## src/rtl/dmem_arbiter_if.sv

```systemverilog
// Requester-side bus of the data-memory arbiter: per-port requests and commands,
// plus the grant/done/err/rdata responses.
interface dmem_arbiter_if #(
  parameter int ADDR_W = 32,
  parameter int DATA_W = 32
);
  logic [1:0]        req;
  logic [1:0]        we;
  logic [ADDR_W-1:0] addr0;
  logic [ADDR_W-1:0] addr1;
  logic [DATA_W-1:0] wdata0;
  logic [DATA_W-1:0] wdata1;
  logic [1:0]        gnt;
  logic [1:0]        done;
  logic              err;
  logic [DATA_W-1:0] rdata;

  modport master (
    output req, we, addr0, addr1, wdata0, wdata1,
    input  gnt, done, err, rdata
  );

  modport slave (
    input  req, we, addr0, addr1, wdata0, wdata1,
    output gnt, done, err, rdata
  );
endinterface

```

## src/rtl/dmem_arbiter.sv

```systemverilog
// Round-robin two-port arbiter and single-access sequencer for the data memory.
// Optional per-port grant and conflict counters are built when DMEM_ARB_PERF_CNT_EN is defined.
module dmem_arbiter #(
  parameter int ADDR_W    = 32,
  parameter int DATA_W    = 32,
  parameter int MEM_DEPTH = 256
) (
  input  logic              clk,
  input  logic              rst_n,
  dmem_arbiter_if.slave     bus,
  output logic [ADDR_W-1:0] mem_address,
  output logic [DATA_W-1:0] mem_write_data,
  output logic              mem_read,
  output logic              mem_write,
  input  logic [DATA_W-1:0] mem_read_data
`ifdef DMEM_ARB_PERF_CNT_EN
  ,
  output logic [31:0]       cnt_gnt0,
  output logic [31:0]       cnt_gnt1,
  output logic [31:0]       cnt_conflict
`endif
);

  typedef enum logic [1:0] {IDLE, ACCESS, RESP} state_t;

  state_t            state;
  logic [1:0]        gnt_r;
  logic [1:0]        done_r;
  logic              err_r;
  logic [DATA_W-1:0] rdata_r;
  logic              last_gnt;
  logic              sel;
  logic              we_lat;
  logic              err_flag;
  logic [ADDR_W-1:0] addr_lat;
  logic [DATA_W-1:0] wdata_lat;
  logic              winner;
  logic              oor;

  assign bus.gnt   = gnt_r;
  assign bus.done  = done_r;
  assign bus.err   = err_r;
  assign bus.rdata = rdata_r;

  // On a tie the port that was not granted last wins, giving strict alternation.
  always_comb begin
    winner = (bus.req == 2'b11) ? ~last_gnt : bus.req[1];
  end

  assign oor = (addr_lat >= ADDR_W'(MEM_DEPTH));

  // Strobes are registered, so each state prepares the outputs seen in the next cycle:
  // ACCESS raises the strobe, RESP captures read data and raises done.
  always_ff @(posedge clk or negedge rst_n) begin
    if (!rst_n) begin
      state          <= IDLE;
      gnt_r          <= '0;
      done_r         <= '0;
      err_r          <= 1'b0;
      rdata_r        <= '0;
      mem_read       <= 1'b0;
      mem_write      <= 1'b0;
      mem_address    <= '0;
      mem_write_data <= '0;
      last_gnt       <= 1'b1;
      sel            <= 1'b0;
      we_lat         <= 1'b0;
      err_flag       <= 1'b0;
      addr_lat       <= '0;
      wdata_lat      <= '0;
    end else begin
      gnt_r  <= '0;
      done_r <= '0;
      err_r  <= 1'b0;
      case (state)
        IDLE: begin
          if (bus.req != 2'b00) begin
            gnt_r     <= winner ? 2'b10 : 2'b01;
            sel       <= winner;
            last_gnt  <= winner;
            we_lat    <= winner ? bus.we[1]   : bus.we[0];
            addr_lat  <= winner ? bus.addr1   : bus.addr0;
            wdata_lat <= winner ? bus.wdata1  : bus.wdata0;
            state     <= ACCESS;
          end
        end
        ACCESS: begin
          mem_address    <= addr_lat;
          mem_write_data <= wdata_lat;
          mem_write      <= we_lat & ~oor;
          mem_read       <= ~we_lat & ~oor;
          err_flag       <= oor;
          state          <= RESP;
        end
        RESP: begin
          if (mem_read) rdata_r <= mem_read_data;
          mem_read  <= 1'b0;
          mem_write <= 1'b0;
          done_r    <= sel ? 2'b10 : 2'b01;
          err_r     <= err_flag;
          state     <= IDLE;
        end
        default: state <= IDLE;
      endcase
    end
  end

`ifdef DMEM_ARB_PERF_CNT_EN
  always_ff @(posedge clk or negedge rst_n) begin
    if (!rst_n) begin
      cnt_gnt0     <= '0;
      cnt_gnt1     <= '0;
      cnt_conflict <= '0;
    end else if (state == IDLE && bus.req != 2'b00) begin
      if (winner) cnt_gnt1 <= cnt_gnt1 + 32'd1;
      else        cnt_gnt0 <= cnt_gnt0 + 32'd1;
      if (bus.req == 2'b11) cnt_conflict <= cnt_conflict + 32'd1;
    end
  end
`endif

endmodule

```

## src/flat_wrapper.sv

```systemverilog
// flat-port wrapper written by rule: the top's interface ports become plain ports
module dmem_arbiter_flat 
#(
  parameter int ADDR_W    = 32,
  parameter int DATA_W    = 32,
  parameter int MEM_DEPTH = 256
)
  (clk, rst_n, mem_address, mem_write_data, mem_read, mem_write, mem_read_data, bus_req, bus_we, bus_addr0, bus_addr1, bus_wdata0, bus_wdata1, bus_gnt, bus_done, bus_err, bus_rdata);
  dmem_arbiter_if #(.ADDR_W(ADDR_W), .DATA_W(DATA_W)) bus_i ();
  input  logic clk;
  input  logic rst_n;
  output logic [ADDR_W-1:0] mem_address;
  output logic [DATA_W-1:0] mem_write_data;
  output logic mem_read;
  output logic mem_write;
  input  logic [DATA_W-1:0] mem_read_data;
  input wire logic [$bits(bus_i.req)-1:0] bus_req;
  input wire logic [$bits(bus_i.we)-1:0] bus_we;
  input wire logic [$bits(bus_i.addr0)-1:0] bus_addr0;
  input wire logic [$bits(bus_i.addr1)-1:0] bus_addr1;
  input wire logic [$bits(bus_i.wdata0)-1:0] bus_wdata0;
  input wire logic [$bits(bus_i.wdata1)-1:0] bus_wdata1;
  output wire logic [$bits(bus_i.gnt)-1:0] bus_gnt;
  output wire logic [$bits(bus_i.done)-1:0] bus_done;
  output wire logic [$bits(bus_i.err)-1:0] bus_err;
  output wire logic [$bits(bus_i.rdata)-1:0] bus_rdata;
  assign bus_i.req = bus_req;
  assign bus_i.we = bus_we;
  assign bus_i.addr0 = bus_addr0;
  assign bus_i.addr1 = bus_addr1;
  assign bus_i.wdata0 = bus_wdata0;
  assign bus_i.wdata1 = bus_wdata1;
  assign bus_gnt = bus_i.gnt;
  assign bus_done = bus_i.done;
  assign bus_err = bus_i.err;
  assign bus_rdata = bus_i.rdata;
  dmem_arbiter #(.ADDR_W(ADDR_W), .DATA_W(DATA_W), .MEM_DEPTH(MEM_DEPTH)) u_core (.clk(clk), .rst_n(rst_n), .bus(bus_i), .mem_address(mem_address), .mem_write_data(mem_write_data), .mem_read(mem_read), .mem_write(mem_write), .mem_read_data(mem_read_data));
endmodule
```

## config.mk

```make
export PLATFORM = ihp-sg13g2
export DESIGN_NAME = dmem_arbiter_flat
export DESIGN_NICKNAME = d
export VERILOG_FILES = /design/src/rtl/dmem_arbiter_if.sv /design/src/rtl/dmem_arbiter.sv /design/src/flat_wrapper.sv
export SDC_FILE = /design/constraint.sdc
export NUM_CORES = 1
export LEC_CHECK = 0
export ABC_AREA = 0
export BUFFER_PORTS_ARGS = -buffer_cell sg13g2_buf_2
export CAP_MARGIN = 40
export CORE_ASPECT_RATIO = 1.2
export CORE_MARGIN = 18
export CORE_UTILIZATION = 35
export CTS_CLUSTER_DIAMETER = 50
export CTS_CLUSTER_SIZE = 4
export DETAILED_ROUTE_END_ITERATION = 10
export PLACE_DENSITY = 0.73
export SYNTH_ARGS = -nofsm -noshare
export SYNTH_HDL_FRONTEND = slang
export SYNTH_SLANG_ARGS = --single-unit
```

## constraint.sdc

```tcl
create_clock -name clk -period 0.8 [get_ports clk]
set_input_delay 0.08 -clock clk [delete_from_list [all_inputs] [get_ports clk]]
set_output_delay 0.08 -clock clk [all_outputs]
set_load 0.02 [all_outputs]
```

## ihp-sg13g2_excerpts/config.mk

```make
# Some lines of ihp-sg13g2/config.mk
# The design's config.mk overrides what is set with ?=.
export DONT_USE_CELLS += \
sg13g2_lgcp_1 \
sg13g2_sighold \
sg13g2_slgcp_1 \
sg13g2_dfrbp_2
export CORE_MARGIN ?= 17.5
export PLACE_DENSITY ?= 0.65
export MIN_ROUTING_LAYER    ?= Metal2
export MAX_ROUTING_LAYER    ?= Metal5
```

## ihp-sg13g2_excerpts/tech.lef

```lef
# Some lines of ihp-sg13g2/lef/sg13g2_tech.lef
LAYER Metal2
  TYPE ROUTING ;
  DIRECTION VERTICAL ;
  PITCH 0.48 ;
  WIDTH 0.20 ;
END Metal2
LAYER Metal3
  TYPE ROUTING ;
  DIRECTION HORIZONTAL ;
  PITCH 0.42 ;
  WIDTH 0.20 ;
END Metal3
LAYER Metal4
  TYPE ROUTING ;
  DIRECTION VERTICAL ;
  PITCH 0.48 ;
  WIDTH 0.20 ;
END Metal4
LAYER Metal5
  TYPE ROUTING ;
  DIRECTION HORIZONTAL ;
  PITCH 0.42 ;
  WIDTH 0.20 ;
END Metal5
# Some lines of ihp-sg13g2/lef/sg13g2_stdcell.lef
SITE CoreSite
  CLASS CORE ;
  SIZE 0.48 BY 3.78 ;
END CoreSite
```

## ihp-sg13g2_excerpts/setRC.tcl

```tcl
# Some lines of ihp-sg13g2/setRC.tcl
# Resistance in kohm and capacitance in pF, per um of wire. Final timing uses extracted values instead.
set_layer_rc -layer Metal2 -resistance 2.53519E-03 -capacitance 1.69121E-04
set_layer_rc -layer Metal3 -resistance 1.54329E-03 -capacitance 1.82832E-04
set_layer_rc -layer Metal4 -resistance 6.31424E-04 -capacitance 1.66454E-04
set_layer_rc -layer Metal5 -resistance 6.84051E-04 -capacitance 8.57431E-05
set_wire_rc -signal -resistance 2.07259E-03 -capacitance 1.73072E-04
set_wire_rc -clock -resistance 2.48603E-03 -capacitance 1.44812E-04
```

## ihp-sg13g2_excerpts/cells.lib

```liberty
/* Parts of the Liberty data used for synthesis and timing (excerpt, values as in the source). It
   holds, for a selection of cell families, the type with the most instances after synthesis. Some
   cells of the worst setup path after layout are included. Delay tables are given for some arcs of
   that path. The other tables are samples, cut to their first index points. Everything else is left
   out. */
/* ihp-sg13g2/lib/sg13g2_stdcell_typ_1p20V_25C.lib */
library (sg13g2_stdcell_typ_1p20V_25C) {
  delay_model : table_lookup;
  capacitive_load_unit (1,pf);
  leakage_power_unit : "1pW";
  time_unit : "1ns";
  voltage_unit : "1V";
  nom_temperature : 25;
  nom_voltage : 1.2;
  operating_conditions (sg13g2_stdcell_typ_1p20V_25C) {
    process : 1;
    temperature : 25;
    voltage : 1.2;
  }
  lu_table_template (TIMING_DELAY_7x7ds1) {
    variable_1 : input_net_transition;
    variable_2 : total_output_net_capacitance;
  }
  power_lut_template (passive_POWER_7x1ds1) {
    variable_1 : input_transition_time;
  }
  cell (sg13g2_buf_4) {
    area : 14.5152;
    pin (X) {
      direction : "output";
      function : "A";
      timing () {
        related_pin : "A";
        timing_sense : positive_unate;
        timing_type : combinational;
        cell_fall (TIMING_DELAY_7x7ds1) {
          index_1 ("0.0186, 0.0966, 0.174, 0.3294, 0.6408, 1.263, 2.5074");
          index_2 ("0.001, 0.0936, 0.156, 0.2592, 0.432, 0.72, 1.2");
          values ( \
            "0.0624446, 0.126646, 0.162059, 0.219971, 0.3164, 0.47678, 0.744084", \
            "0.0998451, 0.165055, 0.200625, 0.258456, 0.354944, 0.515315, 0.782426", \
            "0.124525, 0.191821, 0.227359, 0.285247, 0.381483, 0.541902, 0.809068", \
            "0.159644, 0.231784, 0.267445, 0.325087, 0.421314, 0.581694, 0.848629", \
            "0.206049, 0.287523, 0.324136, 0.381138, 0.476863, 0.636349, 0.903047", \
            "0.260422, 0.356317, 0.393672, 0.451581, 0.546171, 0.704788, 0.970741", \
            "0.316414, 0.433542, 0.476436, 0.536923, 0.632485, 0.792146, 1.05667" \
          );
        }
      }
    }
    pin (A) {
      direction : "input";
      capacitance : 0.00370215;
    }
  }
  cell (sg13g2_buf_8) {
    area : 23.5872;
    cell_leakage_power : 692.69;
    pin (X) {
      direction : "output";
      function : "A";
    }
    pin (A) {
      direction : "input";
      capacitance : 0.00856578;
    }
  }
  cell (sg13g2_dfrbpq_1) {
    area : 48.9888;
    cell_leakage_power : 510.516;
    pin (Q) {
      direction : "output";
      function : "IQ";
    }
    pin (CLK) {
      direction : "input";
      capacitance : 0.00276968;
      internal_power () {
        rise_power (passive_POWER_7x1ds1) {
          index_1 ("0.0186, 0.0966, 0.174");
          values ( \
            "0.0110468, 0.0106605, 0.0106869" \
          );
        }
      }
    }
    pin (D) {
      direction : "input";
      capacitance : 0.00141962;
    }
    pin (RESET_B) {
      direction : "input";
      capacitance : 0.00508666;
    }
    ff (IQ,IQN) {
      clear : "RESET_B'";
      clocked_on : "CLK";
      next_state : "D";
    }
  }
  cell (sg13g2_dfrbpq_2) {
    area : 50.8032;
    pin (Q) {
      direction : "output";
      function : "IQ";
      timing () {
        related_pin : "CLK";
        timing_sense : non_unate;
        timing_type : rising_edge;
        cell_fall (TIMING_DELAY_7x7ds1) {
          index_1 ("0.0186, 0.0966, 0.174, 0.3294, 0.6408, 1.263, 2.5074");
          index_2 ("0.001, 0.0468, 0.078, 0.1296, 0.216, 0.36, 0.6");
          values ( \
            "0.166796, 0.229169, 0.264228, 0.321604, 0.417295, 0.576601, 0.841756", \
            "0.204373, 0.266674, 0.301771, 0.359087, 0.454836, 0.614001, 0.879566", \
            "0.229688, 0.291984, 0.327085, 0.384473, 0.480137, 0.639458, 0.904642", \
            "0.266348, 0.328652, 0.363775, 0.42114, 0.516847, 0.676008, 0.941281", \
            "0.317347, 0.379652, 0.414753, 0.472102, 0.567793, 0.727, 0.992259", \
            "0.386113, 0.448498, 0.483598, 0.540978, 0.636648, 0.795895, 1.06114", \
            "0.47277, 0.535037, 0.570129, 0.627507, 0.723248, 0.882508, 1.14765" \
          );
        }
      }
    }
    pin (CLK) {
      direction : "input";
      capacitance : 0.00277906;
    }
    pin (D) {
      direction : "input";
      capacitance : 0.00142328;
    }
    pin (RESET_B) {
      direction : "input";
      capacitance : 0.00513072;
    }
    ff (IQ,IQN) {
      clear : "RESET_B'";
      clocked_on : "CLK";
      next_state : "D";
    }
  }
  cell (sg13g2_mux2_1) {
    area : 18.144;
    cell_leakage_power : 246.339;
    pin (X) {
      direction : "output";
      function : "(!S*A0)+(S*A1)";
    }
    pin (A0) {
      direction : "input";
      capacitance : 0.00278055;
    }
    pin (A1) {
      direction : "input";
      capacitance : 0.00288461;
    }
    pin (S) {
      direction : "input";
      capacitance : 0.00505031;
    }
  }
  cell (sg13g2_nand3_1) {
    area : 9.072;
    cell_leakage_power : 87.1848;
    pin (Y) {
      direction : "output";
      function : "!(A*B*C)";
    }
    pin (A) {
      direction : "input";
      capacitance : 0.00287977;
    }
    pin (B) {
      direction : "input";
      capacitance : 0.00300949;
    }
    pin (C) {
      direction : "input";
      capacitance : 0.00297917;
    }
  }
  cell (sg13g2_nor2_2) {
    area : 10.8864;
    pin (Y) {
      direction : "output";
      function : "!(A+B)";
      timing () {
        related_pin : "A";
        timing_sense : negative_unate;
        timing_type : combinational;
        cell_rise (TIMING_DELAY_7x7ds1) {
          index_1 ("0.0186, 0.0966, 0.174, 0.3294, 0.6408, 1.263, 2.5074");
          index_2 ("0.001, 0.0234, 0.039, 0.0648, 0.108, 0.18, 0.3");
          values ( \
            "0.0393946, 0.106203, 0.15156, 0.226241, 0.351065, 0.55913, 0.905332", \
            "0.0627281, 0.136898, 0.183051, 0.258155, 0.383367, 0.591488, 0.938075", \
            "0.0745904, 0.16073, 0.209575, 0.286174, 0.411712, 0.620061, 0.966714", \
            "0.0886413, 0.198483, 0.254663, 0.338018, 0.468399, 0.678387, 1.02547", \
            "0.103554, 0.253653, 0.325128, 0.424193, 0.570256, 0.792368, 1.14477", \
            "0.12346, 0.326083, 0.422011, 0.551189, 0.728166, 0.984079, 1.36435", \
            "0.151259, 0.4223, 0.551574, 0.725507, 0.961217, 1.27751, 1.72753" \
          );
        }
      }
    }
    pin (A) {
      direction : "input";
      capacitance : 0.00580332;
    }
    pin (B) {
      direction : "input";
      capacitance : 0.00560432;
    }
  }
  cell (sg13g2_nor4_1) {
    area : 10.8864;
    cell_leakage_power : 99.7618;
    pin (Y) {
      direction : "output";
      function : "!(A+B+C+D)";
    }
    pin (A) {
      direction : "input";
      capacitance : 0.00298675;
    }
    pin (B) {
      direction : "input";
      capacitance : 0.003003;
    }
    pin (C) {
      direction : "input";
      capacitance : 0.00297233;
    }
    pin (D) {
      direction : "input";
      capacitance : 0.00283259;
    }
  }
}
```

* Cells and area after synthesis, for the excerpt's cell types
Instances and area:
- dfrbpq_1 | number 173, area 8475.1 sq um
- nand3_1 | number 125, area 1134.0 sq um
- mux2_1 | number 102, area 1850.7 sq um
- buf_8 | number 17, area 401.0 sq um
- buf_4 | number 12, area 174.2 sq um
- nor4_1 | number 6, area 65.3 sq um
- nor2_2 | number 2, area 21.8 sq um
- types not in the excerpt (14) | number 159, area 1253.8 sq um
- total | number 596, area 13375.8 sq um

* Cell delays on the worst setup path of the routed design
Loads are pin plus wire capacitance. Wire resistance can move a delay away from a plain table lookup.
Start of the path: path kind register to register, launch clock arrival 0.3688 ns
Arc by arc:
- dfrbpq_2 | arc CLK -> Q, edges rise -> fall, wire delay to the input 0.0000 ns, input slew 0.0286 ns, fanout 3, output load 0.0180 pF, arc delay 0.1945 ns
- nor2_2 | arc A -> Y, edges fall -> rise, wire delay to the input 0.0004 ns, input slew 0.0404 ns, fanout 2, output load 0.0233 pF, arc delay 0.1142 ns
- nand2b_2 | arc B -> Y, edges rise -> fall, wire delay to the input 0.0004 ns, input slew 0.1112 ns, fanout 3, output load 0.0211 pF, arc delay 0.1062 ns
- buf_4 | arc A -> X, edges fall -> fall, wire delay to the input 0.0003 ns, input slew 0.0864 ns, fanout 1, output load 0.0324 pF, arc delay 0.1165 ns
- inv_8 | arc A -> Y, edges fall -> rise, wire delay to the input 0.0012 ns, input slew 0.0399 ns, fanout 6, output load 0.0802 pF, arc delay 0.0517 ns
- buf_16 | arc A -> X, edges rise -> rise, wire delay to the input 0.0012 ns, input slew 0.0503 ns, fanout 8, output load 0.0563 pF, arc delay 0.0822 ns
- buf_8 | arc A -> X, edges rise -> rise, wire delay to the input 0.0002 ns, input slew 0.0285 ns, fanout 3, output load 0.0188 pF, arc delay 0.0676 ns
- nand3_1 | arc A -> Y, edges rise -> fall, wire delay to the input 0.0002 ns, input slew 0.0230 ns, fanout 1, output load 0.0120 pF, arc delay 0.1127 ns
- nand3_1 | arc C -> Y, edges fall -> rise, wire delay to the input 0.0002 ns, input slew 0.1195 ns, fanout 1, output load 0.0093 pF, arc delay 0.0978 ns
End of the path: arrival time 1.3164 ns, data required time 1.0435 ns, setup slack -0.2729 ns

==> results.sh <==
export IMPL_status="finished, violations left"
export IMPL_violations="max-fanout violations, negative setup slack"
export IMPL_antenna_found_initial=0
export IMPL_drv_fanout=1
export IMPL_hold_ws_ns=0.03387
export IMPL_die_area_um2=53650
export IMPL_critical_path_required_ns=1.04
export IMPL_viasPerCell=5.917
export IMPL_dieHeight_um=250.2
export IMPL_r2r_cells=8
export IMPL_synthToLayoutAreaGrowth_pct=79.39
export IMPL_fillers=1566
export IMPL_clkSlewWorstSetupHoldPaths_ns=0.03
export IMPL_r2r_start="u_core.state[1]"
export IMPL_worst_slack_ns=-0.2729
export IMPL_hold_end="u_core.wdata_lat[31]"
export IMPL_synth_common_cells="dfrbpq_1, nand3_1, nand2_1"
export IMPL_utilization=0.6366
export IMPL_clock_fmax_mhz=932.1
export IMPL_layout_drive_gt1_share=0.4603
export IMPL_grt_pass1_vias=7321
export IMPL_synthDistinctLibCells=21
export IMPL_io_pins=269
export IMPL_tns_ns=-25.51
export IMPL_die_x_um=214.5
export IMPL_ctsHtreeMaxLevel=5
export IMPL_synth_avg_cell_area_um2=22.44
export IMPL_clockRootBuffer="buf_8"
export IMPL_crit_type="reg2reg"
export IMPL_wirelength_um=42790
export IMPL_crit_path_end_kind="flop"
export IMPL_cts_sinks=173
export IMPL_synth_area_leader_cell="dfrbpq_1"
export IMPL_synth_top_area_share=0.6336
export IMPL_yosys_top_cells_area="dfrbpq_1, mux2_1, nand3_1"
export IMPL_placed_area_um2=17030
export IMPL_whs_path_depth=3
export IMPL_setup_viol=169
export IMPL_min_from="bus_wdata0[31]"
export IMPL_synth_most_common_cell="dfrbpq_1"
export IMPL_drc_errors=0
export IMPL_syn_num_nets=762
export IMPL_drt_first_pass_iters=5
export IMPL_start_util=0.3548
export IMPL_clock_skew_ns=0.008874
export IMPL_dp_hpwl_um=26270
export IMPL_cts_tree="built"
export IMPL_grt_max_degree=17
export IMPL_period_share=1.341
export IMPL_drv_cap=0
export IMPL_rsz0062_at_grt="yes"
export IMPL_tightest_slew_ns=0.2516
export IMPL_synthesis_area_um2=13380
export IMPL_multi_input_area_um2=4396
export IMPL_power_density_nw_per_um2=1799
export IMPL_antennaDiodeCount=0
export IMPL_peakVddDrop_uv=26180
export IMPL_reg2reg_slack_ns=-0.27
export IMPL_postRouteAntennaNets=0
export IMPL_cp_max_fo=8
export IMPL_synth_seq_cells=173
export IMPL_slew_headroom=0.8997
export IMPL_grt_pass1_wl_um=58400
export IMPL_r2r_end="u_core.addr_lat[19]"
export IMPL_hold_class="in2reg"
export IMPL_nWellTaps=0
export IMPL_clk_latency_ns=0.37
export IMPL_hold_viol_final=0
export IMPL_cts_max_path_buffers=3
export IMPL_wire_per_inst_um=35.42
export IMPL_rows=56
export IMPL_crit_chain="nor2_2, nand2b_2, buf_4, inv_8, buf_16, buf_8, nand3_1, nand3_1"
export IMPL_nNetsFinal=1363
export IMPL_finish_instance_area_um2=24000
export IMPL_seq_area_frac_synth=0.6336
export IMPL_overflow=0
export IMPL_yosysWarnings=1
export IMPL_dr_total_vias=7148
export IMPL_port_buffers=268
export IMPL_track_usage=0.09847
export IMPL_critPathMostFrequentCell="nand3_1"
export IMPL_cp_arrival_ns=1.32
export IMPL_fin_crit_ns=1.073
export IMPL_seqCellArea_um2=8597
export IMPL_core_um2=37700
export IMPL_synthesis_instances=596
export IMPL_power_mw=43.16
export IMPL_p_leak_nw=1197
export IMPL_first_iter_violations=658
export IMPL_worst_setup_path_start_kind="flop"
export IMPL_gp_congestion=0.5469
export IMPL_drv_slew=0
export IMPL_critPathMaxStageDelay_ns=0.19
export IMPL_cts_buffers=49
export IMPL_ys_flop_type="dfrbpq_1"
export IMPL_slowest_stage="dfrbpq_2"
[critical path, delay by kind of cell, from the launching register on]
family,cells,cell delay (ns)
simple gates,4,0.43
flops,1,0.19
buf+inv,4,0.32
[power by group]
part           total [mW]  switching (mW)  internal [mW]
logic                15.9            6.06           9.83
registers            18.4            1.63           16.8
clock network        8.85            2.87           5.98
[layout make-up]
cell class              count  share of cell area
flip-flops and latches    173              0.3583
clock inverters            13            0.002949
clock buffers              49             0.06268
repair buffers            589              0.3912
inverters                   4            0.001664
multi-input cells         380              0.1832
[how the worst max path moves through the flow]
stage	startpoint	endpoint	slack (ns)
after floorplan	u_core.state[0]	u_core.mem_read	-0.0003
after global placement	u_core.state[1]	u_core.addr_lat[11]	-0.16
after detailed placement	u_core.state[1]	u_core.addr_lat[5]	-0.23
after CTS	u_core.state[1]	u_core.wdata_lat[7]	-0.15
after global routing	u_core.state[1]	u_core.last_gnt	-0.30
final	u_core.state[1]	u_core.addr_lat[19]	-0.27
[stage by stage]
| stage | cells | setup slack, ns |
|---|---|---|
| after CTS | 1201 | -0.1506 |
| after global routing | 1208 | -0.2970 |
| final | 1208 | -0.2729 |
| after detailed placement | 965 | -0.2327 |
| after global placement | 963 | -0.1551 |
| after floorplan | 596 | -0.0002529 |
[sequential cells by signal, indices dropped and copies added (netlist names)]
signal and count:
u_core.state 2, u_core.mem_write 1, u_core.mem_write_data 32, u_core.we_lat 1
u_core.mem_read 1, u_core.bus.rdata 32, u_core.mem_address 32, u_core.addr_lat 32
u_core.sel 1, u_core.err_flag 1, u_core.bus.done 2, u_core.bus.err 1
u_core.bus.gnt 2, u_core.wdata_lat 32, u_core.last_gnt 1
[per-layer routing]
metal | global-route usage | wire, um | vias to the layer above
Metal1 | - | - | 3432
Metal2 | 0.2688 | 24260 | 3418
Metal3 | 0.1308 | 15490 | 296
Metal4 | 0.009991 | 3007 | 2
Metal5 | 0 | 29 | -
[cells in the final DEF, fill, tap and decap left out, types with 15 or more instances in the layout]
| master | synthesis | layout |
|---|---|---|
| buf_1 | 0 | 54 |
| buf_16 | 0 | 49 |
| buf_2 | 10 | 215 |
| buf_8 | 17 | 154 |
| dfrbpq_1 | 173 | 106 |
| dfrbpq_2 | 0 | 67 |
| dlygate4sd3_1 | 0 | 157 |
| inv_1 | 2 | 15 |
| mux2_1 | 102 | 100 |
| nand2_1 | 124 | 77 |
| nand2_2 | 2 | 49 |
| nand3_1 | 125 | 125 |
[repair_timing]
item                                    4_1_cts  5_1_grt
setup buffers                                19        8
endpoints found under the hold margin        95        0
hold buffers                                157        0
endpoints found under the setup margin      167      239
pin swaps                                    70       48
resized for setup                           138      185
[kinds of logic (layout without fill, tap and decap cells)]
kind of cell	count (synthesis)	in the layout	share of synthesized area
compound gates	5	5	0.004476
buf+inv	43	655	0.05222
flops	173	173	0.6336
mux	102	102	0.1384
simple gates	273	273	0.1713
Note: power is estimated with default switching activity, not from simulation.
